The PDK used here is IHP SG13G2 with a modified .lib file: the timing, capacitance and power values were changed, while the .lef, .gds and wire RC files are unchanged. All results below are for the modified .lib, and differ from what the original PDK gives.

`src/rtl/color_sequencer.sv`:
```
// Purpose : NCH independent colour channels, each either holding a manually set colour or
//           auto-advancing through colour codes 1..2^CW-1 after a programmable dwell time.
// Latency : a command shows on color_out 2 rising edges after it is offered (transfer edge + APPLY edge).
// Backpressure: valid/ready. cmd_ready drops for the APPLY cycle after every transfer, so at most
//           one command is taken every 2 cycles.
// Ports   : clk, rst (async, active low); cmd_valid/cmd_ready handshake carrying cmd_ch, cmd_mode
//           (0 manual, 1 cycle), cmd_color (0 = keep), cmd_dwell (cycles per step minus one);
//           color_out (channel k at [k*CW +: CW]), cyc_mode (per-channel cycle flag).
// Option  : define COLOR_SEQ_CHG_FLAG_EN to add color_chg, a per-channel one-cycle pulse that is
//           high in the cycle color_out first shows a new value for that channel.
module color_sequencer #(
   parameter  int NCH = 4,
   parameter  int CW  = 2,
   parameter  int DW  = 8,
   localparam int CHW = (NCH > 1) ? $clog2(NCH) : 1
) (
   input  logic              clk,
   input  logic              rst,
   input  logic              cmd_valid,
   output logic              cmd_ready,
   input  logic [CHW-1:0]    cmd_ch,
   input  logic              cmd_mode,
   input  logic [CW-1:0]     cmd_color,
   input  logic [DW-1:0]     cmd_dwell,
   output logic [NCH*CW-1:0] color_out,
   output logic [NCH-1:0]    cyc_mode
`ifdef COLOR_SEQ_CHG_FLAG_EN
   ,
   output logic [NCH-1:0]    color_chg
`endif
);

   localparam logic [CW-1:0] CMAX = '1;

   typedef enum logic {S_IDLE = 1'b0, S_APPLY = 1'b1} state_t;

   state_t         state;
   state_t         state_nxt;
   logic           apply;

   logic [CHW-1:0] cap_ch;
   logic           cap_mode;
   logic [CW-1:0]  cap_color;
   logic [DW-1:0]  cap_dwell;

   // Handshake FSM: state register
   always_ff @(posedge clk or negedge rst) begin
      if (!rst) state <= S_IDLE;
      else      state <= state_nxt;
   end

   // Handshake FSM: next state. APPLY always lasts exactly one cycle.
   always_comb begin
      state_nxt = state;
      case (state)
         S_IDLE:  if (cmd_valid) state_nxt = S_APPLY;
         S_APPLY: state_nxt = S_IDLE;
         default: state_nxt = S_IDLE;
      endcase
   end

   // Handshake FSM: outputs
   always_comb begin
      cmd_ready = (state == S_IDLE);
      apply     = (state == S_APPLY);
   end

   // Command fields are sampled only on the transfer edge; inputs are ignored while busy.
   always_ff @(posedge clk or negedge rst) begin
      if (!rst) begin
         cap_ch    <= '0;
         cap_mode  <= 1'b0;
         cap_color <= '0;
         cap_dwell <= '0;
      end else if (cmd_valid && cmd_ready) begin
         cap_ch    <= cmd_ch;
         cap_mode  <= cmd_mode;
         cap_color <= cmd_color;
         cap_dwell <= cmd_dwell;
      end
   end

   for (genvar k = 0; k < NCH; k++) begin : g_ch
      logic [CW-1:0] color_q, color_d, color_adv;
      logic          mode_q, mode_d;
      logic [DW-1:0] cnt_q, cnt_d, dwell_q, dwell_d;
      logic          hit;

      // An out-of-range captured index matches no channel, so such a command is a no-op.
      assign hit       = apply && (cap_ch == CHW'(k));
      // Wrap from the top code back to 1 so that NP (0) is never produced while cycling.
      assign color_adv = (color_q == CMAX) ? CW'(1) : color_q + CW'(1);

      always_comb begin
         color_d = color_q;
         mode_d  = mode_q;
         cnt_d   = cnt_q;
         dwell_d = dwell_q;
         // A command write takes priority over a dwell expiry in the same cycle.
         if (hit) begin
            mode_d = cap_mode;
            cnt_d  = '0;
            if (cap_mode) begin
               dwell_d = cap_dwell;
               if (cap_color != '0)     color_d = cap_color;
               else if (color_q == '0)  color_d = CW'(1);
            end else if (cap_color != '0) begin
               color_d = cap_color;
            end
         end else if (mode_q) begin
            if (cnt_q == dwell_q) begin
               cnt_d   = '0;
               color_d = color_adv;
            end else begin
               cnt_d   = cnt_q + DW'(1);
            end
         end
      end

      always_ff @(posedge clk or negedge rst) begin
         if (!rst) begin
            color_q <= '0;
            mode_q  <= 1'b0;
            cnt_q   <= '0;
            dwell_q <= '0;
         end else begin
            color_q <= color_d;
            mode_q  <= mode_d;
            cnt_q   <= cnt_d;
            dwell_q <= dwell_d;
         end
      end

      assign color_out[k*CW +: CW] = color_q;
      assign cyc_mode[k]           = mode_q;

`ifdef COLOR_SEQ_CHG_FLAG_EN
      // Registered alongside color_q, so the pulse lines up with the new colour value.
      logic chg_q;
      always_ff @(posedge clk or negedge rst) begin
         if (!rst) chg_q <= 1'b0;
         else      chg_q <= (color_d != color_q);
      end
      assign color_chg[k] = chg_q;
`else
      // No change-flag state in this build.
`endif
   end

endmodule

```
`config.mk`:
```
export PLATFORM = ihp-sg13g2
export DESIGN_NAME = color_sequencer
export DESIGN_NICKNAME = d
export VERILOG_FILES = /design/src/rtl/color_sequencer.sv
export SDC_FILE = /design/constraint.sdc
export NUM_CORES = 1
export LEC_CHECK = 0
export BUFFER_PORTS_ARGS = -buffer_cell sg13g2_buf_2
export CAP_MARGIN = 5
export CORE_UTILIZATION = 35
export CTS_CLUSTER_SIZE = 5
export DETAILED_ROUTE_END_ITERATION = 16
export LIB_FILES = /design/modified/sg13g2_stdcell_typ_1p20V_25C.lib
export SYNTH_ARGS = -nofsm -noshare
export SYNTH_HDL_FRONTEND = slang
export SYNTH_SLANG_ARGS = --single-unit
```
`constraint.sdc`:
```
create_clock -name clk -period 2.9 [get_ports clk]
set_input_delay 0.87 -clock clk [delete_from_list [all_inputs] [get_ports clk]]
set_output_delay 0.87 -clock clk [all_outputs]
set_load 0.005 [all_outputs]
```
`ihp-sg13g2_excerpts/config.mk`:
```
# From ihp-sg13g2/config.mk (excerpt)
# The design's config.mk overrides what is set with ?=.
export DONT_USE_CELLS += \
sg13g2_lgcp_1 \
sg13g2_sighold \
sg13g2_slgcp_1 \
sg13g2_dfrbp_2
export IO_PLACER_V ?= Metal2
export IO_PLACER_H ?= Metal3
export CORE_MARGIN ?= 17.5
export PLACE_DENSITY ?= 0.65
export MIN_ROUTING_LAYER    ?= Metal2
export MAX_ROUTING_LAYER    ?= Metal5
```
`ihp-sg13g2_excerpts/tech.lef`:
```
# From ihp-sg13g2/lef/sg13g2_tech.lef (excerpt)
LAYER Metal2
  TYPE ROUTING ;
  DIRECTION VERTICAL ;
  PITCH 0.48 ;
  WIDTH 0.20 ;
END Metal2
LAYER Metal3
  TYPE ROUTING ;
  DIRECTION HORIZONTAL ;
  PITCH 0.42 ;
  WIDTH 0.20 ;
END Metal3
LAYER Metal4
  TYPE ROUTING ;
  DIRECTION VERTICAL ;
  PITCH 0.48 ;
  WIDTH 0.20 ;
END Metal4
LAYER Metal5
  TYPE ROUTING ;
  DIRECTION HORIZONTAL ;
  PITCH 0.42 ;
  WIDTH 0.20 ;
END Metal5
# From ihp-sg13g2/lef/sg13g2_stdcell.lef (excerpt)
SITE CoreSite
  CLASS CORE ;
  SIZE 0.48 BY 3.78 ;
END CoreSite
```
`ihp-sg13g2_excerpts/setRC.tcl`:
```
# From ihp-sg13g2/setRC.tcl (excerpt)
# Resistance in kohm and capacitance in pF, per um of wire. Final timing uses extracted values instead.
set_layer_rc -layer Metal2 -resistance 2.53519E-03 -capacitance 1.69121E-04
set_layer_rc -layer Metal3 -resistance 1.54329E-03 -capacitance 1.82832E-04
set_layer_rc -layer Metal4 -resistance 6.31424E-04 -capacitance 1.66454E-04
set_layer_rc -layer Metal5 -resistance 6.84051E-04 -capacitance 8.57431E-05
set_wire_rc -signal -resistance 2.07259E-03 -capacitance 1.73072E-04
set_wire_rc -clock -resistance 2.48603E-03 -capacitance 1.44812E-04
```
`ihp-sg13g2_excerpts/modified/cells.lib`:
```
/* Modified .lib (not the original IHP SG13G2 values) */
/* An excerpt, not the whole library; the values are the modified ones that the flow read. It holds,
   for a selection of cell families, the type with the most instances after synthesis of run 1. It
   also covers part of the worst setup path after layout of run 1. Some of that path's arcs have
   their delay table, with only the index points near the path's slews and loads. Of an arc's
   conditions, only those that set its delay on the path are kept. Further tables are examples, with
   their first few index points only. Other cells, attributes and tables are omitted. */
/* /design/modified/sg13g2_stdcell_typ_1p20V_25C.lib (modified) */
library (sg13g2_stdcell_typ_1p20V_25C) {
  delay_model : table_lookup;
  capacitive_load_unit (1,pf);
  leakage_power_unit : "1pW";
  time_unit : "1ns";
  voltage_unit : "1V";
  input_threshold_pct_fall : 50;
  input_threshold_pct_rise : 50;
  nom_voltage : 1.2;
  output_threshold_pct_fall : 50;
  output_threshold_pct_rise : 50;
  slew_lower_threshold_pct_fall : 20;
  slew_lower_threshold_pct_rise : 20;
  slew_upper_threshold_pct_fall : 80;
  slew_upper_threshold_pct_rise : 80;
  power_lut_template (POWER_7x7ds1) {
    variable_1 : input_transition_time;
    variable_2 : total_output_net_capacitance;
  }
  lu_table_template (TIMING_DELAY_7x7ds1) {
    variable_1 : input_net_transition;
    variable_2 : total_output_net_capacitance;
  }
  power_lut_template (passive_POWER_7x1ds1) {
    variable_1 : input_transition_time;
  }
  cell (sg13g2_a21oi_1) {
    area : 9.072;
    cell_leakage_power : 107.608;
    pin (Y) {
      direction : "output";
      function : "!((A1*A2)+B1)";
      timing () {
        related_pin : "A1";
        timing_sense : negative_unate;
        timing_type : combinational;
        cell_rise (TIMING_DELAY_7x7ds1) {
          index_1 ("0.0186, 0.0966, 0.174");
          index_2 ("0.001, 0.0234, 0.039");
          values ( \
            "0.0445647, 0.169768, 0.255299", \
            "0.0690154, 0.200604, 0.286538", \
            "0.0823998, 0.226529, 0.313557" \
          );
        }
      }
    }
    pin (A1) {
      direction : "input";
      capacitance : 0.00373726;
    }
    pin (A2) {
      direction : "input";
      capacitance : 0.00378137;
    }
    pin (B1) {
      direction : "input";
      capacitance : 0.00356908;
    }
  }
  cell (sg13g2_and3_1) {
    area : 12.7008;
    cell_leakage_power : 77.7309;
    pin (X) {
      direction : "output";
      function : "(A*B*C)";
      timing () {
        related_pin : "A";
        timing_sense : positive_unate;
        timing_type : combinational;
        cell_rise (TIMING_DELAY_7x7ds1) {
          index_1 ("0.0186, 0.0966");
          index_2 ("0.001, 0.0234, 0.039");
          values ( \
            "0.0925974, 0.170473, 0.215755", \
            "0.125351, 0.203753, 0.249331" \
          );
        }
      }
    }
    pin (A) {
      direction : "input";
      capacitance : 0.00268786;
    }
    pin (B) {
      direction : "input";
      capacitance : 0.00266527;
    }
    pin (C) {
      direction : "input";
      capacitance : 0.00267383;
    }
  }
  cell (sg13g2_buf_1) {
    area : 7.2576;
    cell_leakage_power : 95.9758;
    pin (X) {
      direction : "output";
      function : "A";
      timing () {
        related_pin : "A";
        timing_sense : positive_unate;
        timing_type : combinational;
        cell_rise (TIMING_DELAY_7x7ds1) {
          index_1 ("0.0966, 0.174");
          index_2 ("0.001, 0.0234, 0.039, 0.0648");
          values ( \
            "0.0763364, 0.13729, 0.177445, 0.243515", \
            "0.095485, 0.157117, 0.197196, 0.263377" \
          );
        }
      }
    }
    pin (A) {
      direction : "input";
      capacitance : 0.00264817;
    }
  }
  cell (sg13g2_dfrbpq_1) {
    area : 48.9888;
    cell_leakage_power : 520.726;
    pin (Q) {
      direction : "output";
      function : "IQ";
      timing () {
        related_pin : "CLK";
        timing_sense : non_unate;
        timing_type : rising_edge;
        cell_rise (TIMING_DELAY_7x7ds1) {
          index_1 ("0.0186, 0.0966, 0.174");
          index_2 ("0.001, 0.0234, 0.039");
          values ( \
            "0.228216, 0.323472, 0.386713", \
            "0.283069, 0.379165, 0.442576", \
            "0.320546, 0.416465, 0.47986" \
          );
        }
      }
    }
    pin (CLK) {
      direction : "input";
      capacitance : 0.00304665;
      internal_power () {
        rise_power (passive_POWER_7x1ds1) {
          index_1 ("0.0186, 0.0966, 0.174");
          values ( \
            "0.0102735, 0.00991427, 0.00993882" \
          );
        }
      }
    }
    pin (D) {
      direction : "input";
      capacitance : 0.00156158;
    }
    pin (RESET_B) {
      direction : "input";
      capacitance : 0.00559533;
    }
    ff (IQ,IQN) {
      clear : "RESET_B'";
      clocked_on : "CLK";
      next_state : "D";
    }
  }
  cell (sg13g2_inv_1) {
    area : 5.4432;
    cell_leakage_power : 63.6332;
    pin (Y) {
      direction : "output";
      function : "!(A)";
      timing () {
        related_pin : "A";
        timing_sense : negative_unate;
        timing_type : combinational;
        cell_rise (TIMING_DELAY_7x7ds1) {
          index_1 ("0.0186, 0.0966");
          index_2 ("0.001, 0.0234, 0.039");
          values ( \
            "0.0180969, 0.0747093, 0.112761", \
            "0.0350534, 0.112094, 0.151661" \
          );
        }
      }
    }
    pin (A) {
      direction : "input";
      capacitance : 0.00306817;
    }
  }
  cell (sg13g2_mux2_1) {
    area : 18.144;
    cell_leakage_power : 133.023;
    pin (X) {
      direction : "output";
      function : "(!S*A0)+(S*A1)";
      timing () {
        related_pin : "S";
        timing_sense : negative_unate;
        timing_type : combinational;
        when : "(A0 * !A1)";
        cell_fall (TIMING_DELAY_7x7ds1) {
          index_1 ("0.3294, 0.6408, 1.263");
          index_2 ("0.001, 0.0234");
          values ( \
            "0.243922, 0.315842", \
            "0.292575, 0.36452", \
            "0.359959, 0.432687" \
          );
        }
      }
      internal_power () {
        related_pin : "S";
        rise_power (POWER_7x7ds1) {
          index_1 ("0.0186, 0.0966");
          index_2 ("0.001, 0.0234");
          values ( \
            "0.00471992, 0.00491783", \
            "0.00467242, 0.0048603" \
          );
        }
      }
    }
    pin (A0) {
      direction : "input";
      capacitance : 0.00319763;
    }
    pin (A1) {
      direction : "input";
      capacitance : 0.0033173;
    }
    pin (S) {
      direction : "input";
      capacitance : 0.00580786;
    }
  }
  cell (sg13g2_nand2_1) {
    area : 7.2576;
    cell_leakage_power : 77.9958;
    pin (Y) {
      direction : "output";
      function : "!(A*B)";
    }
    pin (A) {
      direction : "input";
      capacitance : 0.00398258;
    }
    pin (B) {
      direction : "input";
      capacitance : 0.00410981;
    }
  }
  cell (sg13g2_nand3b_1) {
    area : 12.7008;
    pin (Y) {
      direction : "output";
      function : "!(!A_N*B*C)";
      timing () {
        related_pin : "C";
        timing_sense : negative_unate;
        timing_type : combinational;
        cell_fall (TIMING_DELAY_7x7ds1) {
          index_1 ("0.0966, 0.174");
          index_2 ("0.039, 0.0648");
          values ( \
            "0.317459, 0.470286", \
            "0.344483, 0.497687" \
          );
        }
      }
    }
    pin (A_N) {
      direction : "input";
      capacitance : 0.00306713;
    }
    pin (B) {
      direction : "input";
      capacitance : 0.00410286;
    }
    pin (C) {
      direction : "input";
      capacitance : 0.00412598;
    }
  }
  cell (sg13g2_nor2_1) {
    area : 7.2576;
    cell_leakage_power : 77.1189;
    pin (Y) {
      direction : "output";
      function : "!(A+B)";
      timing () {
        related_pin : "B";
        timing_sense : negative_unate;
        timing_type : combinational;
        cell_rise (TIMING_DELAY_7x7ds1) {
          index_1 ("0.3294, 0.6408, 1.263");
          index_2 ("0.039, 0.0648");
          values ( \
            "0.502671, 0.697535", \
            "0.644418, 0.866689", \
            "0.84359, 1.12399" \
          );
        }
      }
    }
    pin (A) {
      direction : "input";
      capacitance : 0.00319271;
    }
    pin (B) {
      direction : "input";
      capacitance : 0.00306501;
    }
  }
  cell (sg13g2_o21ai_1) {
    area : 9.072;
    cell_leakage_power : 74.7176;
    pin (Y) {
      direction : "output";
      function : "!((A1+A2)*B1)";
      timing () {
        related_pin : "A1";
        timing_sense : negative_unate;
        timing_type : combinational;
        cell_rise (TIMING_DELAY_7x7ds1) {
          index_1 ("0.0186, 0.0966, 0.174");
          index_2 ("0.001, 0.0234");
          values ( \
            "0.0648363, 0.216918", \
            "0.0924879, 0.248351", \
            "0.110467, 0.275252" \
          );
        }
      }
    }
    pin (A1) {
      direction : "input";
      capacitance : 0.00414701;
    }
    pin (A2) {
      direction : "input";
      capacitance : 0.00410894;
    }
    pin (B1) {
      direction : "input";
      capacitance : 0.00394784;
    }
  }
  cell (sg13g2_or2_1) {
    area : 9.072;
    cell_leakage_power : 75.8307;
    pin (X) {
      direction : "output";
      function : "(A+B)";
      timing () {
        related_pin : "A";
        timing_sense : positive_unate;
        timing_type : combinational;
        cell_rise (TIMING_DELAY_7x7ds1) {
          index_1 ("0.0186, 0.0966, 0.174");
          index_2 ("0.001, 0.0234");
          values ( \
            "0.081168, 0.176171", \
            "0.134684, 0.23044", \
            "0.169196, 0.266204" \
          );
        }
      }
    }
    pin (A) {
      direction : "input";
      capacitance : 0.00281437;
    }
    pin (B) {
      direction : "input";
      capacitance : 0.00261872;
    }
  }
  cell (sg13g2_xor2_1) {
    area : 14.5152;
    cell_leakage_power : 125.676;
    pin (X) {
      direction : "output";
      function : "(A^B)";
      timing () {
        related_pin : "A";
        timing_sense : non_unate;
        timing_type : combinational;
        cell_rise (TIMING_DELAY_7x7ds1) {
          index_1 ("0.0186, 0.0966, 0.174");
          index_2 ("0.001, 0.0234");
          values ( \
            "0.0587262, 0.190667", \
            "0.0873396, 0.223767", \
            "0.10485, 0.25163" \
          );
        }
      }
      internal_power () {
        related_pin : "B";
        rise_power (POWER_7x7ds1) {
          index_1 ("0.0186, 0.0966, 0.174");
          index_2 ("0.001, 0.0234");
          values ( \
            "0.00615989, 0.00579693", \
            "0.0055558, 0.00550767", \
            "0.00542087, 0.00543923" \
          );
        }
      }
    }
    pin (A) {
      direction : "input";
      capacitance : 0.00723904;
    }
    pin (B) {
      direction : "input";
      capacitance : 0.00647087;
    }
  }
}
```
# results with the modified .lib
## Yosys cells after proc, flatten, opt, wreduce, memory -nomap -nowiden

Cells that the tools add are included.

- Bits in registers: 90
- Bits of input ports: 16
- Output and inout bits: 13
- Logic and storage cells: 119

- Add/subtract/negate cells: 8
- Equality and inequality tests: 19
- Mux-type cells: 43
- Bitwise gates (word level): 1
- Reduce and logical (&&, ||, !) cells: 27

Operator list:

| kind | number |
|---|---|
| two-way mux 8 bit | 12 |
| two-way mux 2 bit | 29 |
| adder 8 x 1 -> 8 bit, second input constant | 4 |
| equality test 8 bit | 4 |
| nonzero test 2 bit | 9 |
| AND reduction 4 bit | 4 |
| equality test 2 bit, second input constant | 6 |
| != test 3 x 1 -> 1 bit, second input constant | 4 |
| != test 3 x 2 -> 1 bit, second input constant | 4 |
| zero test 2 bit | 5 |
| adder 2 x 1 -> 2 bit, second input constant | 4 |
| AND reduction 2 bit | 4 |
| logical AND 1 bit | 5 |
| equality test 2 x 1 -> 1 bit, second input constant | 1 |
| one-hot mux 1 bit (2 select lines) | 1 |
| two-way mux 1 bit | 1 |
| NOT 1 bit | 1 |

## Depth between registers and ports, before layout

Gate-level depths: netlist of run 1.

- Depth in word-level cells: 5
- Mapped depth: 7
- Depth with buffers taken out: 5

## Worst setup path before layout of run 1

Ideal clock, no wire load.

- Path type: input port to flip-flop
- Start point: in cmd_valid
- End point: reg cap_dwell[4]
- Setup time: 0.180 ns
- Data arrival time: 1.500 ns
- Required time: 2.720 ns
- Path slack: 1.220 ns
- Cell stages on the path: 4
- Buffers on the path: 2
- Cell sequence: nor2b_1 buf_2 buf_1 mux2_1

- Longest elaborated chain between the ends: 1

Ends and longest elaborated chain:

| item | RTL line | RTL |
|---|---|---|
| from (decl) | 19 | `input logic cmd_valid,` |
| logical AND 1 bit | 75 | `end else if (cmd_valid && cmd_ready) begin` |
| to (signal assigned) | 79 | `cap_dwell <= cmd_dwell;` |
| to (decl) | 44 | `logic [DW-1:0] cap_dwell;` |

No other way between the ends.
A chain may end at the register's enable or synchronous reset.

## Worst setup path after layout of run 1

- Start point: reg cap_ch[1]
- End point: reg g_ch[2].dwell_q[1]

- Longest elaborated chain between the ends: 3

Ends and longest elaborated chain:

| item | RTL line | RTL |
|---|---|---|
| from (decl) | 41 | `logic [CHW-1:0] cap_ch;` |
| from (signal assigned) | 76 | `cap_ch <= cmd_ch;` |
| equality test 2 bit | 90 | `assign hit = apply && (cap_ch == CHW'(k));` |
| logical AND 1 bit | 90 |  |
| AND reduction 2 bit (no line) | - |  |
| to (signal assigned) | 130 | `dwell_q <= dwell_d;` |
| to (decl) | 86 | `logic [DW-1:0] cnt_q, cnt_d, dwell_q, dwell_d;` |

No other way between the ends.

## Use of the excerpt's cells after synthesis of run 1

Cells by type:

| cell type | number | area of all instances (µm²) |
|---|---|---|
| dfrbpq_1 | 90 | 4409.0 |
| mux2_1 | 48 | 870.9 |
| xor2_1 | 39 | 566.1 |
| nor2_1 | 35 | 254.0 |
| nand2_1 | 24 | 174.2 |
| o21ai_1 | 16 | 145.2 |
| a21oi_1 | 15 | 136.1 |
| inv_1 | 13 | 70.8 |
| buf_1 | 9 | 65.3 |
| nand3b_1 | 5 | 63.5 |
| and3_1 | 4 | 50.8 |
| or2_1 | 2 | 18.1 |
| other types (23) | 103 | 1261.0 |
| all cells | 403 | 8085.0 |

## Worst setup path after layout of run 1, arc by arc

With extracted wires. A load is pins plus wire; the timer also models wire resistance, so a delay can differ from the table's value at that load.

- Path type: flip-flop to flip-flop
- Clock arrival at the launching flip-flop: 0.2791 ns

Arc by arc:

| cell type | timing arc | transitions | wire delay to the input (ns) | input transition (ns) | fanout | output load (pF) | cell delay (ns) | output arrival (ns) |
|---|---|---|---|---|---|---|---|---|
| dfrbpq_1 | CLK->Q | rise->rise | 0.0000 | 0.0261 | 3 | 0.0146 | 0.2914 | 0.5705 |
| buf_1 | A->X | rise->rise | 0.0001 | 0.0990 | 7 | 0.0302 | 0.1552 | 0.7258 |
| nand3b_1 | C->Y | rise->fall | 0.0002 | 0.1187 | 6 | 0.0393 | 0.3260 | 1.0520 |
| nor2_1 | B->Y | fall->rise | 0.0016 | 0.3464 | 8 | 0.0539 | 0.6234 | 1.6770 |
| mux2_1 | S->X | rise->fall | 0.0004 | 0.6023 | 1 | 0.0026 | 0.2918 | 1.9692 |

- Data arrival time: 1.9693 ns
- Required time: 3.0201 ns
- Path slack: 1.0508 ns

# results with the modified .lib
==> results of run 1 <==
-- state kept, by name, indices dropped and copies added, names as in the netlist --
register / count
cap_dwell: 8
cap_mode: 1
cap_ch: 2
g_ch.cnt_q: 32
g_ch.dwell_q: 32
apply: 1
g_ch.color_q: 8
g_ch.mode_q: 4
cap_color: 2
-- cell type report --
cell class,count,area share
sequential,90,0.492
multi-input combinational,274,0.367
clock buffer,17,0.0837
timing repair buffer,47,0.0440
inverter,14,0.00912
clock inverter,6,0.00365
-- logic make-up (layout without fill, tap and decap cells) --
| logic type | after synthesis | count (layout) |
|---|---|---|
| AND/OR/NAND/NOR | 131 | 131 |
| flip-flops | 90 | 90 |
| XOR/XNOR | 59 | 59 |
| multiplexers | 48 | 48 |
| buffers and inverters | 39 | 84 |
| AO/OA/AOI/OAI | 36 | 36 |
-- Yosys cell counts (8+ instances only) --
master	count	area share
dfrbpq_1	90	0.55
nor3_1	8	0.0090
a21oi_1	15	0.017
nand3_1	11	0.012
o21ai_1	16	0.018
mux2_1	48	0.11
nor2_1	35	0.031
xor2_1	39	0.070
xnor2_1	20	0.036
nand2b_1	8	0.0090
nand2_1	24	0.022
inv_1	13	0.0088
buf_1	9	0.0081
-- report_power, final --
part | switching, W | internal (W) | total [W]
Sequential | 0.000300 | 0.00209 | 0.00239
Clock | 0.000412 | 0.000813 | 0.00123
Combinational | 0.000339 | 0.000294 | 0.000633
-- routing by layer --
| metal | up-vias | global-route usage | wire, um |
|---|---|---|---|
| Metal5 | - | 0 | 0 |
| Metal4 | 0 | 0.00205 | 227 |
| Metal3 | 31 | 0.0902 | 6080 |
| Metal2 | 1315 | 0.122 | 6610 |
| Metal1 | 1505 | - | - |
-- per-stage QoR --
step,hold WS [ns],setup WS [ns],utilization,power [W],cell area (um2)
after global routing,0.469,0.837,0.401,0.00444,8960
after floorplan,0.426,1.22,-,0.00283,8080
after detailed placement,0.446,0.960,0.366,0.00302,8170
final,0.451,1.05,0.401,0.00425,8960
after global placement,0.440,0.976,0.366,0.00301,8170
after CTS,0.457,0.990,0.401,0.00427,8960
-- worst max-delay path, cell delays in order, from the launching register on --
cell and delay (ns):
dfrbpq_1 0.29, buf_1 0.16, nand3b_1 0.33, nor2_1 0.62, mux2_1 0.29
-- worst max-delay path by stage --
stage                     cells after the start                             end  slack [ns]                  start
after floorplan                               4        cap_dwell[4]$_DFFE_PN0P_        1.22              cmd_valid
after global placement                        4        cap_dwell[0]$_DFFE_PN0P_        0.98              cmd_valid
after detailed placement                      4        cap_dwell[5]$_DFFE_PN0P_        0.96              cmd_valid
after CTS                                     3  g_ch[2].dwell_q[2]$_DFFE_PN0P_        0.99        apply$_DFF_PN0_
after global routing                          4  g_ch[2].dwell_q[2]$_DFFE_PN0P_        0.84  cap_ch[1]$_DFFE_PN0P_
final                                         4  g_ch[2].dwell_q[1]$_DFFE_PN0P_        1.05  cap_ch[1]$_DFFE_PN0P_
==> run metrics, run 1 <==
crit path max fanout 8; placed cell count 425; most frequent cells in the layout 90 x dfrbpq_1, 48 x mux2_1, 39 x xor2_1, 35 x nor2_1, 29 x buf_2; post-CTS setup buffer count 0; clock insertion delay at the later pin of the skew report 0.30 ns; xor-xnor portion of the synthesized cell area 0.106; simple-gate share of the synthesized area 0.150; Resized cells post-CTS 0; register area 4410 um2; CORE AREA 22400 um2; setup violators final 0; Synth cell types 35; status complete, but fails checks; failing checks max-fanout violations; post-DR vias/cell 6.36; GRT Residual Overflow 0; worst min-delay path endpoint g_ch[2].dwell_q[7]$_DFFE_PN0P_; CTS max path bufs 2; # rows 39; Critical Path Sink Type flip-flop; Synth Register Bits 90; tap cells 0; max capacitance violation total 0; unrepaired setup endpoints after global routing no; Die W 187 um; mux contribution to synthesized area 0.108; vias 2851; clock root buffer buf_8; period utilization 0.638; highest ir drop seen on vdd 0.00270 V; DRT Wirelength 12900 um; cell area after synthesis 8080 um2; largest family of logic cells by synthesized area simple AND/OR/NAND/NOR gates; pins over their fanout limit 1; Area Overhead vs Synth 10.8%; # DRC 0; top_reg_cell synth dfrbpq_1; setup TNS 0 ns; proportion of layout cells with a drive suffix above 1 0.141; RD Place Congestion 0.492; min-delay worst type flip-flop to flip-flop; first-pass GRT wire length 20900 um; Startpoint Class flip-flop; die area 35000 um2; initial antenna violation count 0; initial drt markers 158; total CTS buffers 17; worst hold path depth 1; slew margin rel. 0.731; Worst EP arrival 1.97 ns; flop2flop setup slack 1.05 ns; DR WL/cell 28.8 um; Worst-Margin Slew 0.674 ns; GRT Util Overall 0.0529; I/O Pins 29; multi-input combinational cell area 3290 um2; synth warn 1; # fillers 1340; Layout Nets 460; vias in the first global route 3149; initial core utilization 0.362; Reg clk slew, reported paths 0.03 ns; worst r2r src cap_ch[1]$_DFFE_PN0P_; hold buffers post-CTS 0; CTS sink count 90; largest net degree at the start of global routing 17; Leak Pwr 695 nW; Reg2Reg Depth 4; commonest non-fill, non-tap cell in the layout dfrbpq_1; Final Skew 0.0238 ns; TritonRoute pass-1 iters 4; syn_area_per_cell 20.1 um2; sequential share of the synthesized area 0.545; post-route insts no fill 448; die span in y 187 um; Tmin final 1.85 ns; Compound-Gate Fraction of Synth Area 0.0435; Synth Net Count 419; hpwl dp 9620 um; Final Hold Viols 0; antenna viol nets, final 0; Power Dens Cells 474 nW/um2; Req. time, crit path 3.02 ns; Final Max Tran Viols 0; Mapped Cells 403; CTS tree built; terminus of the critical flop-to-flop path g_ch[2].dwell_q[1]$_DFFE_PN0P_; Max Fclk 541 MHz; count of port buffers added during placement 28; critical path type flip-flop to flip-flop; Antenna Cells 0; worst hold path startpoint g_ch[2].dwell_q[7]$_DFFE_PN0P_; CTS HTree Levels 4
Power figures use the tool's default switching activity.
==> inputs of run 2 (changes only) <==
- clock period: 2.9 -> 1.7 ns (I/O delays scaled with it)
# results with the modified .lib
==> run 2 against run 1 <==
The run still ends with max-fanout violations unresolved. Die area did not move. Fmax rose by 21%. Clock-buffer cell count did not move. Setup slack got worse by 0.88 ns. First-iteration DRC count fell by 46%. Design area rose by 1.6%. Total power rose by 71%. Critical path type unchanged. Largest power group unchanged. Highest routed layer unchanged.
==> run metrics, run 2 (synthesis gave the netlist of run 1 again) <==
grt Metal4 use 0; slew margin rel. 0.862; Hold Slack 0.402 ns; Final Max Tran Viols 0; Power Dens Cells 799 nW/um2; vias 2865; CTS max path bufs 2; multi-input combinational cell area 3290 um2; Area Overhead vs Synth 12.5%; part of the power in the clock network 0.289; most frequent cells in the layout 90 x dfrbpq_1, 48 x mux2_1, 39 x xor2_1, 35 x nor2_1, 35 x buf_2; commonest non-fill, non-tap cell in the layout dfrbpq_1; CP max stage delay 0.41 ns; antenna viol nets, final 0; status complete, but fails checks; placed cell count 439; post-route insts no fill 465; proportion of layout cells with a drive suffix above 1 0.151; initial drt markers 85; Reg2Reg Depth 5; die span in y 187 um; grt Metal3 use 0.0913; Tmin final 1.53 ns; Die W 187 um; max capacitance violation total 0; crit path max-delay cell type dfrbpq_1; Resized cells post-CTS 0; unrepaired setup endpoints after global routing no; # DRC 0; count of port buffers added during placement 28; Seq pwr share 0.560; Layout Nets 477; TritonRoute pass-1 iters 4; post-DR vias/cell 6.16; register area 4410 um2; post-CTS setup buffer count 0; CORE AREA 22400 um2; vias in the first global route 3127; CTS sink count 90; period utilization 0.901; initial core utilization 0.362; crit path max fanout 7; tap cells 0; GRT Util Overall 0.0527; critical path type flip-flop to flip-flop; I/O Pins 29; Leak Pwr 691 nW; Final Skew 0.00548 ns; Antenna Cells 0; worst hold path depth 3; CTS tree built; failing checks max-fanout violations; CTS HTree Levels 4; clock insertion delay at the later pin of the skew report 0.29 ns; min setup slack post-route 0.168 ns; setup TNS 0 ns; Max Fclk 653 MHz; GRT Residual Overflow 0; cells along the critical path nand3b_1, a21oi_2, nand4_1, xor2_1, nor2_1; largest net degree at the start of global routing 17; Worst-Margin Slew 0.345 ns; highest ir drop seen on vdd 0.00782 V; busiest grt layer Metal2; Int Power 0.00546 W; first-pass GRT wire length 20300 um; DRT Wirelength 12900 um; Critical Path Sink Type flip-flop; clock root buffer buf_8; RD Place Congestion 0.486; hold buffers post-CTS 0; die area 35000 um2; hpwl dp 9560 um; # rows 39; Sw Pwr 0.00181 W; min-delay worst type input pin to flip-flop; setup violators final 0; Final Hold Viols 0; Worst EP arrival 1.64 ns; Logic pwr share 0.151; DR WL/cell 27.7 um; Startpoint Class flip-flop; Net Sw Frac 0.249; pins over their fanout limit 1; # fillers 1325; Metal2 global-route usage 0.122; total CTS buffers 17; top flop regs g_ch.cnt_q: 32 flops, g_ch.dwell_q: 32 flops; initial antenna violation count 0; Req. time, crit path 1.81 ns; pre-CTS WS 0.104 ns; Reg clk slew, reported paths 0.03 ns
-- run 2: cell types whose count changed in the layout (fill, tap and decap cells not counted), sizes merged --
cell	delta
buf	+17
-- run 2: cell type report --
cell class / instances / share of cell area
clock buffer: 17 / 0.0824
clock inverter: 6 / 0.00359
inverter: 14 / 0.00897
multi-input combinational: 274 / 0.362
sequential: 90 / 0.485
timing repair buffer: 64 / 0.0588
-- run 2: power groups by stage --
stage          Clock (W)  Sequential, W  Combinational [W]
3_5_place_dp           0        0.00409            0.00109
3_3_place_gp           0        0.00408            0.00106
4_1_cts          0.00212        0.00407            0.00110
6_report         0.00210        0.00407            0.00110
5_1_grt          0.00221        0.00415            0.00124
2_1_floorplan          0        0.00392           0.000909
-- run 2: path summary, 6_finish.rpt --
check / startpoint / end / slack, ns
max in group asynchronous: rst / g_ch[3].cnt_q[6]$_DFFE_PN0P_ / 0.73
worst max-delay path: apply$_DFF_PN0_ / g_ch[1].cnt_q[7]$_DFFE_PN0P_ / 0.17
worst max register to register: apply$_DFF_PN0_ / g_ch[1].cnt_q[7]$_DFFE_PN0P_ / 0.17
worst min register to register: g_ch[3].dwell_q[1]$_DFFE_PN0P_ / g_ch[3].dwell_q[1]$_DFFE_PN0P_ / 0.45
worst min-delay path: cmd_ch[0] / cap_ch[0]$_DFFE_PN0P_ / 0.40
min in group asynchronous: rst / g_ch[0].cnt_q[0]$_DFFE_PN0P_ / 0.65
-- run 2: critical path, delay by kind of cell, from the launching register on --
family,cells,cell delay [ns]
AOI/OAI and AO/OA,1,0.22
and+or+nand+nor,3,0.59
xor gates and xnor gates,1,0.13
DFF,1,0.41
-- run 2: metrics by stage --
stage / cell area (um2) / power [W] / util
after global routing: 9100 / 0.00760 / 0.407
after floorplan: 8080 / 0.00483 / -
after detailed placement: 8290 / 0.00518 / 0.371
after global placement: 8290 / 0.00514 / 0.371
after CTS: 9070 / 0.00730 / 0.406
final: 9100 / 0.00727 / 0.407
-- run 2: routing by layer --
layer | up-vias | wire, um
Metal5 | - | 0
Metal4 | 0 | 83
Metal3 | 18 | 6090
Metal2 | 1302 | 6710
Metal1 | 1545 | -
==> inputs of run 3 (changes only) <==
- RECOVER_POWER: default -> 50
- SLEW_MARGIN: default -> 15
# results with the modified .lib
==> run 3 against run 2 <==
The run still ends with max-fanout violations unresolved. Non-clock buffer count is the same. Via count up 0.24%. Sequential power barely moved. Critical path depth did not move. Clock power about the same. Largest cell class unchanged. Clock skew is essentially flat. Worst hold slack barely moved. Design area fell by 0.20%.
==> run metrics, run 3 (synthesis gave the netlist of run 1 again) <==
vias 2872; largest net degree at the start of global routing 17; pins over their fanout limit 1; worst hold path depth 3; terminus of the critical flop-to-flop path g_ch[1].cnt_q[7]$_DFFE_PN0P_; CTS tree built; Pwr Total 0.00726 W; Area Overhead vs Synth 12.3%; unrepaired setup endpoints after global routing no; crit path max fanout 7; busiest grt layer Metal2; vias in the first global route 3127; Metal3 Routed Length 6070 um; Logic pwr share 0.150; cells along the critical path nand3b_1, a21oi_2, nand4_1, xor2_1, nor2_1; # DRC 0; Detail Route Metal4 WL 97 um; # rows 39; Layout Nets 477; Tmin final 1.53 ns; flop2flop setup slack 0.17 ns; RD Place Congestion 0.486; Max Fclk 655 MHz; Power Dens Cells 800 nW/um2; post-route cell area 9080 um2; crit path max-delay cell type dfrbpq_1; Die W 187 um; die span in y 187 um; Worst EP arrival 1.63 ns; Resized cells post-CTS 0; setup TNS 0 ns; initial core utilization 0.362; status complete, but fails checks; tap cells 0; CTS sink count 90; Critical Path Sink Type flip-flop; hpwl dp 9560 um; Final Hold Viols 0; period utilization 0.898; post-route insts no fill 465; initial antenna violation count 0; Final Skew 0.00548 ns; Int Power 0.00546 W; commonest non-fill, non-tap cell in the layout dfrbpq_1; DR WL/cell 27.6 um; worst min-delay path endpoint cap_ch[0]$_DFFE_PN0P_; Leak Pwr 691 nW; WP buf/inv 0; Metal2 global-route usage 0.122; worst r2r src apply$_DFF_PN0_; total CTS buffers 17; # fillers 1327; part of the power in the clock network 0.289; clock insertion delay at the later pin of the skew report 0.29 ns; CORE AREA 22400 um2; placed cell count 439; proportion of layout cells with a drive suffix above 1 0.138; DRT Wirelength 12800 um; I/O Pins 29; Hold Slack 0.402 ns; number of cells on the critical path 5; first-pass GRT wire length 20300 um; Reg2Reg Depth 5; GRT Residual Overflow 0; antenna viol nets, final 0; count of port buffers added during placement 28; worst hold path startpoint cmd_ch[0]; TritonRoute pass-1 iters 4; Net Sw Frac 0.248; grt Metal3 use 0.0913; register area 4410 um2; top flop regs g_ch.cnt_q: 32 flops, g_ch.dwell_q: 32 flops; GRT Util Overall 0.0527; grt Metal4 use 0; Sw Pwr 0.00180 W; initial drt markers 98; setup violators final 0; CTS HTree Levels 4; Final Max Tran Viols 0; multi-input combinational cell area 3290 um2; DP Area 8290 um2; min-delay worst type input pin to flip-flop; hold buffers post-CTS 0; Seq pwr share 0.560; max capacitance violation total 0; Worst-Margin Slew 0.355 ns; CP max stage delay 0.40 ns; critical path type flip-flop to flip-flop; Reg clk slew, reported paths 0.03 ns; post-DR vias/cell 6.18; Antenna Cells 0; failing checks max-fanout violations; post-CTS setup buffer count 0; most frequent cells in the layout 90 x dfrbpq_1, 48 x mux2_1, 39 x xor2_1, 35 x nor2_1, 33 x buf_1; Metal2 wire length 6680 um; Req. time, crit path 1.81 ns; highest ir drop seen on vdd 0.00780 V; die area 35000 um2; CTS max path bufs 2; slew margin rel. 0.858; Startpoint Class flip-flop; CP top delay family simple AND/OR/NAND/NOR gates; clock root buffer buf_8
run 3: cell count changes in the layout (fill, tap and decap cells not counted):
cell | previous run | this run
buf_2 | 35 | 31
buf_4 | 1 | 0
nor2b_1 | 4 | 5
nor2b_2 | 1 | 0
buf_1 | 28 | 33
run 3: worst max-delay path by stage:
stage                            startpoint                             end  slack [ns]
6_report                    apply$_DFF_PN0_    g_ch[1].cnt_q[7]$_DFFE_PN0P_        0.17
5_1_grt                     apply$_DFF_PN0_  g_ch[0].dwell_q[3]$_DFFE_PN0P_        0.03
4_1_cts        g_ch[1].cnt_q[0]$_DFFE_PN0P_    g_ch[1].cnt_q[4]$_DFFE_PN0P_        0.08
3_5_place_dp   g_ch[1].cnt_q[0]$_DFFE_PN0P_    g_ch[1].cnt_q[4]$_DFFE_PN0P_        0.10
3_3_place_gp   g_ch[1].cnt_q[0]$_DFFE_PN0P_    g_ch[1].cnt_q[1]$_DFFE_PN0P_        0.12
2_1_floorplan  g_ch[0].cnt_q[0]$_DFFE_PN0P_  g_ch[0].color_q[1]$_DFFE_PN0P_        0.36
run 3: worst reg2reg max path, stage delays in order (launching register included):
cell and delay, ns:
dfrbpq_1 0.40, nand3b_1 0.34, a21oi_2 0.22, nand4_1 0.18
xor2_1 0.13, nor2_1 0.07
run 3: power groups by stage:
stage | Combinational, W | Clock (W) | Sequential, W
2_1_floorplan | 0.000909 | 0 | 0.00392
3_5_place_dp | 0.00109 | 0 | 0.00409
3_3_place_gp | 0.00106 | 0 | 0.00408
4_1_cts | 0.00110 | 0.00212 | 0.00407
6_report | 0.00109 | 0.00210 | 0.00407
5_1_grt | 0.00124 | 0.00221 | 0.00415
run 3: cell type report:
class | count | area share
clock buffers | 17 | 0.0825
clock inverters | 6 | 0.00360
repair buffers | 64 | 0.0574
flip-flops and latches | 90 | 0.486
multi-input cells | 274 | 0.362
inverters | 14 | 0.00899
run 3: metrics by stage:
step / util / setup slack, ns
CTS: 0.406 / 0.0815
global route: 0.406 / 0.0334
detailed placement: 0.371 / 0.104
global placement: 0.371 / 0.118
floorplan: - / 0.355
finish: 0.406 / 0.173
run 3: metal layers:
metal	vias to the layer above	share of wire
Metal2	1304	0.52
Metal3	20	0.47
Metal4	0	0.0076
Metal1	1548	-
Metal5	-	0
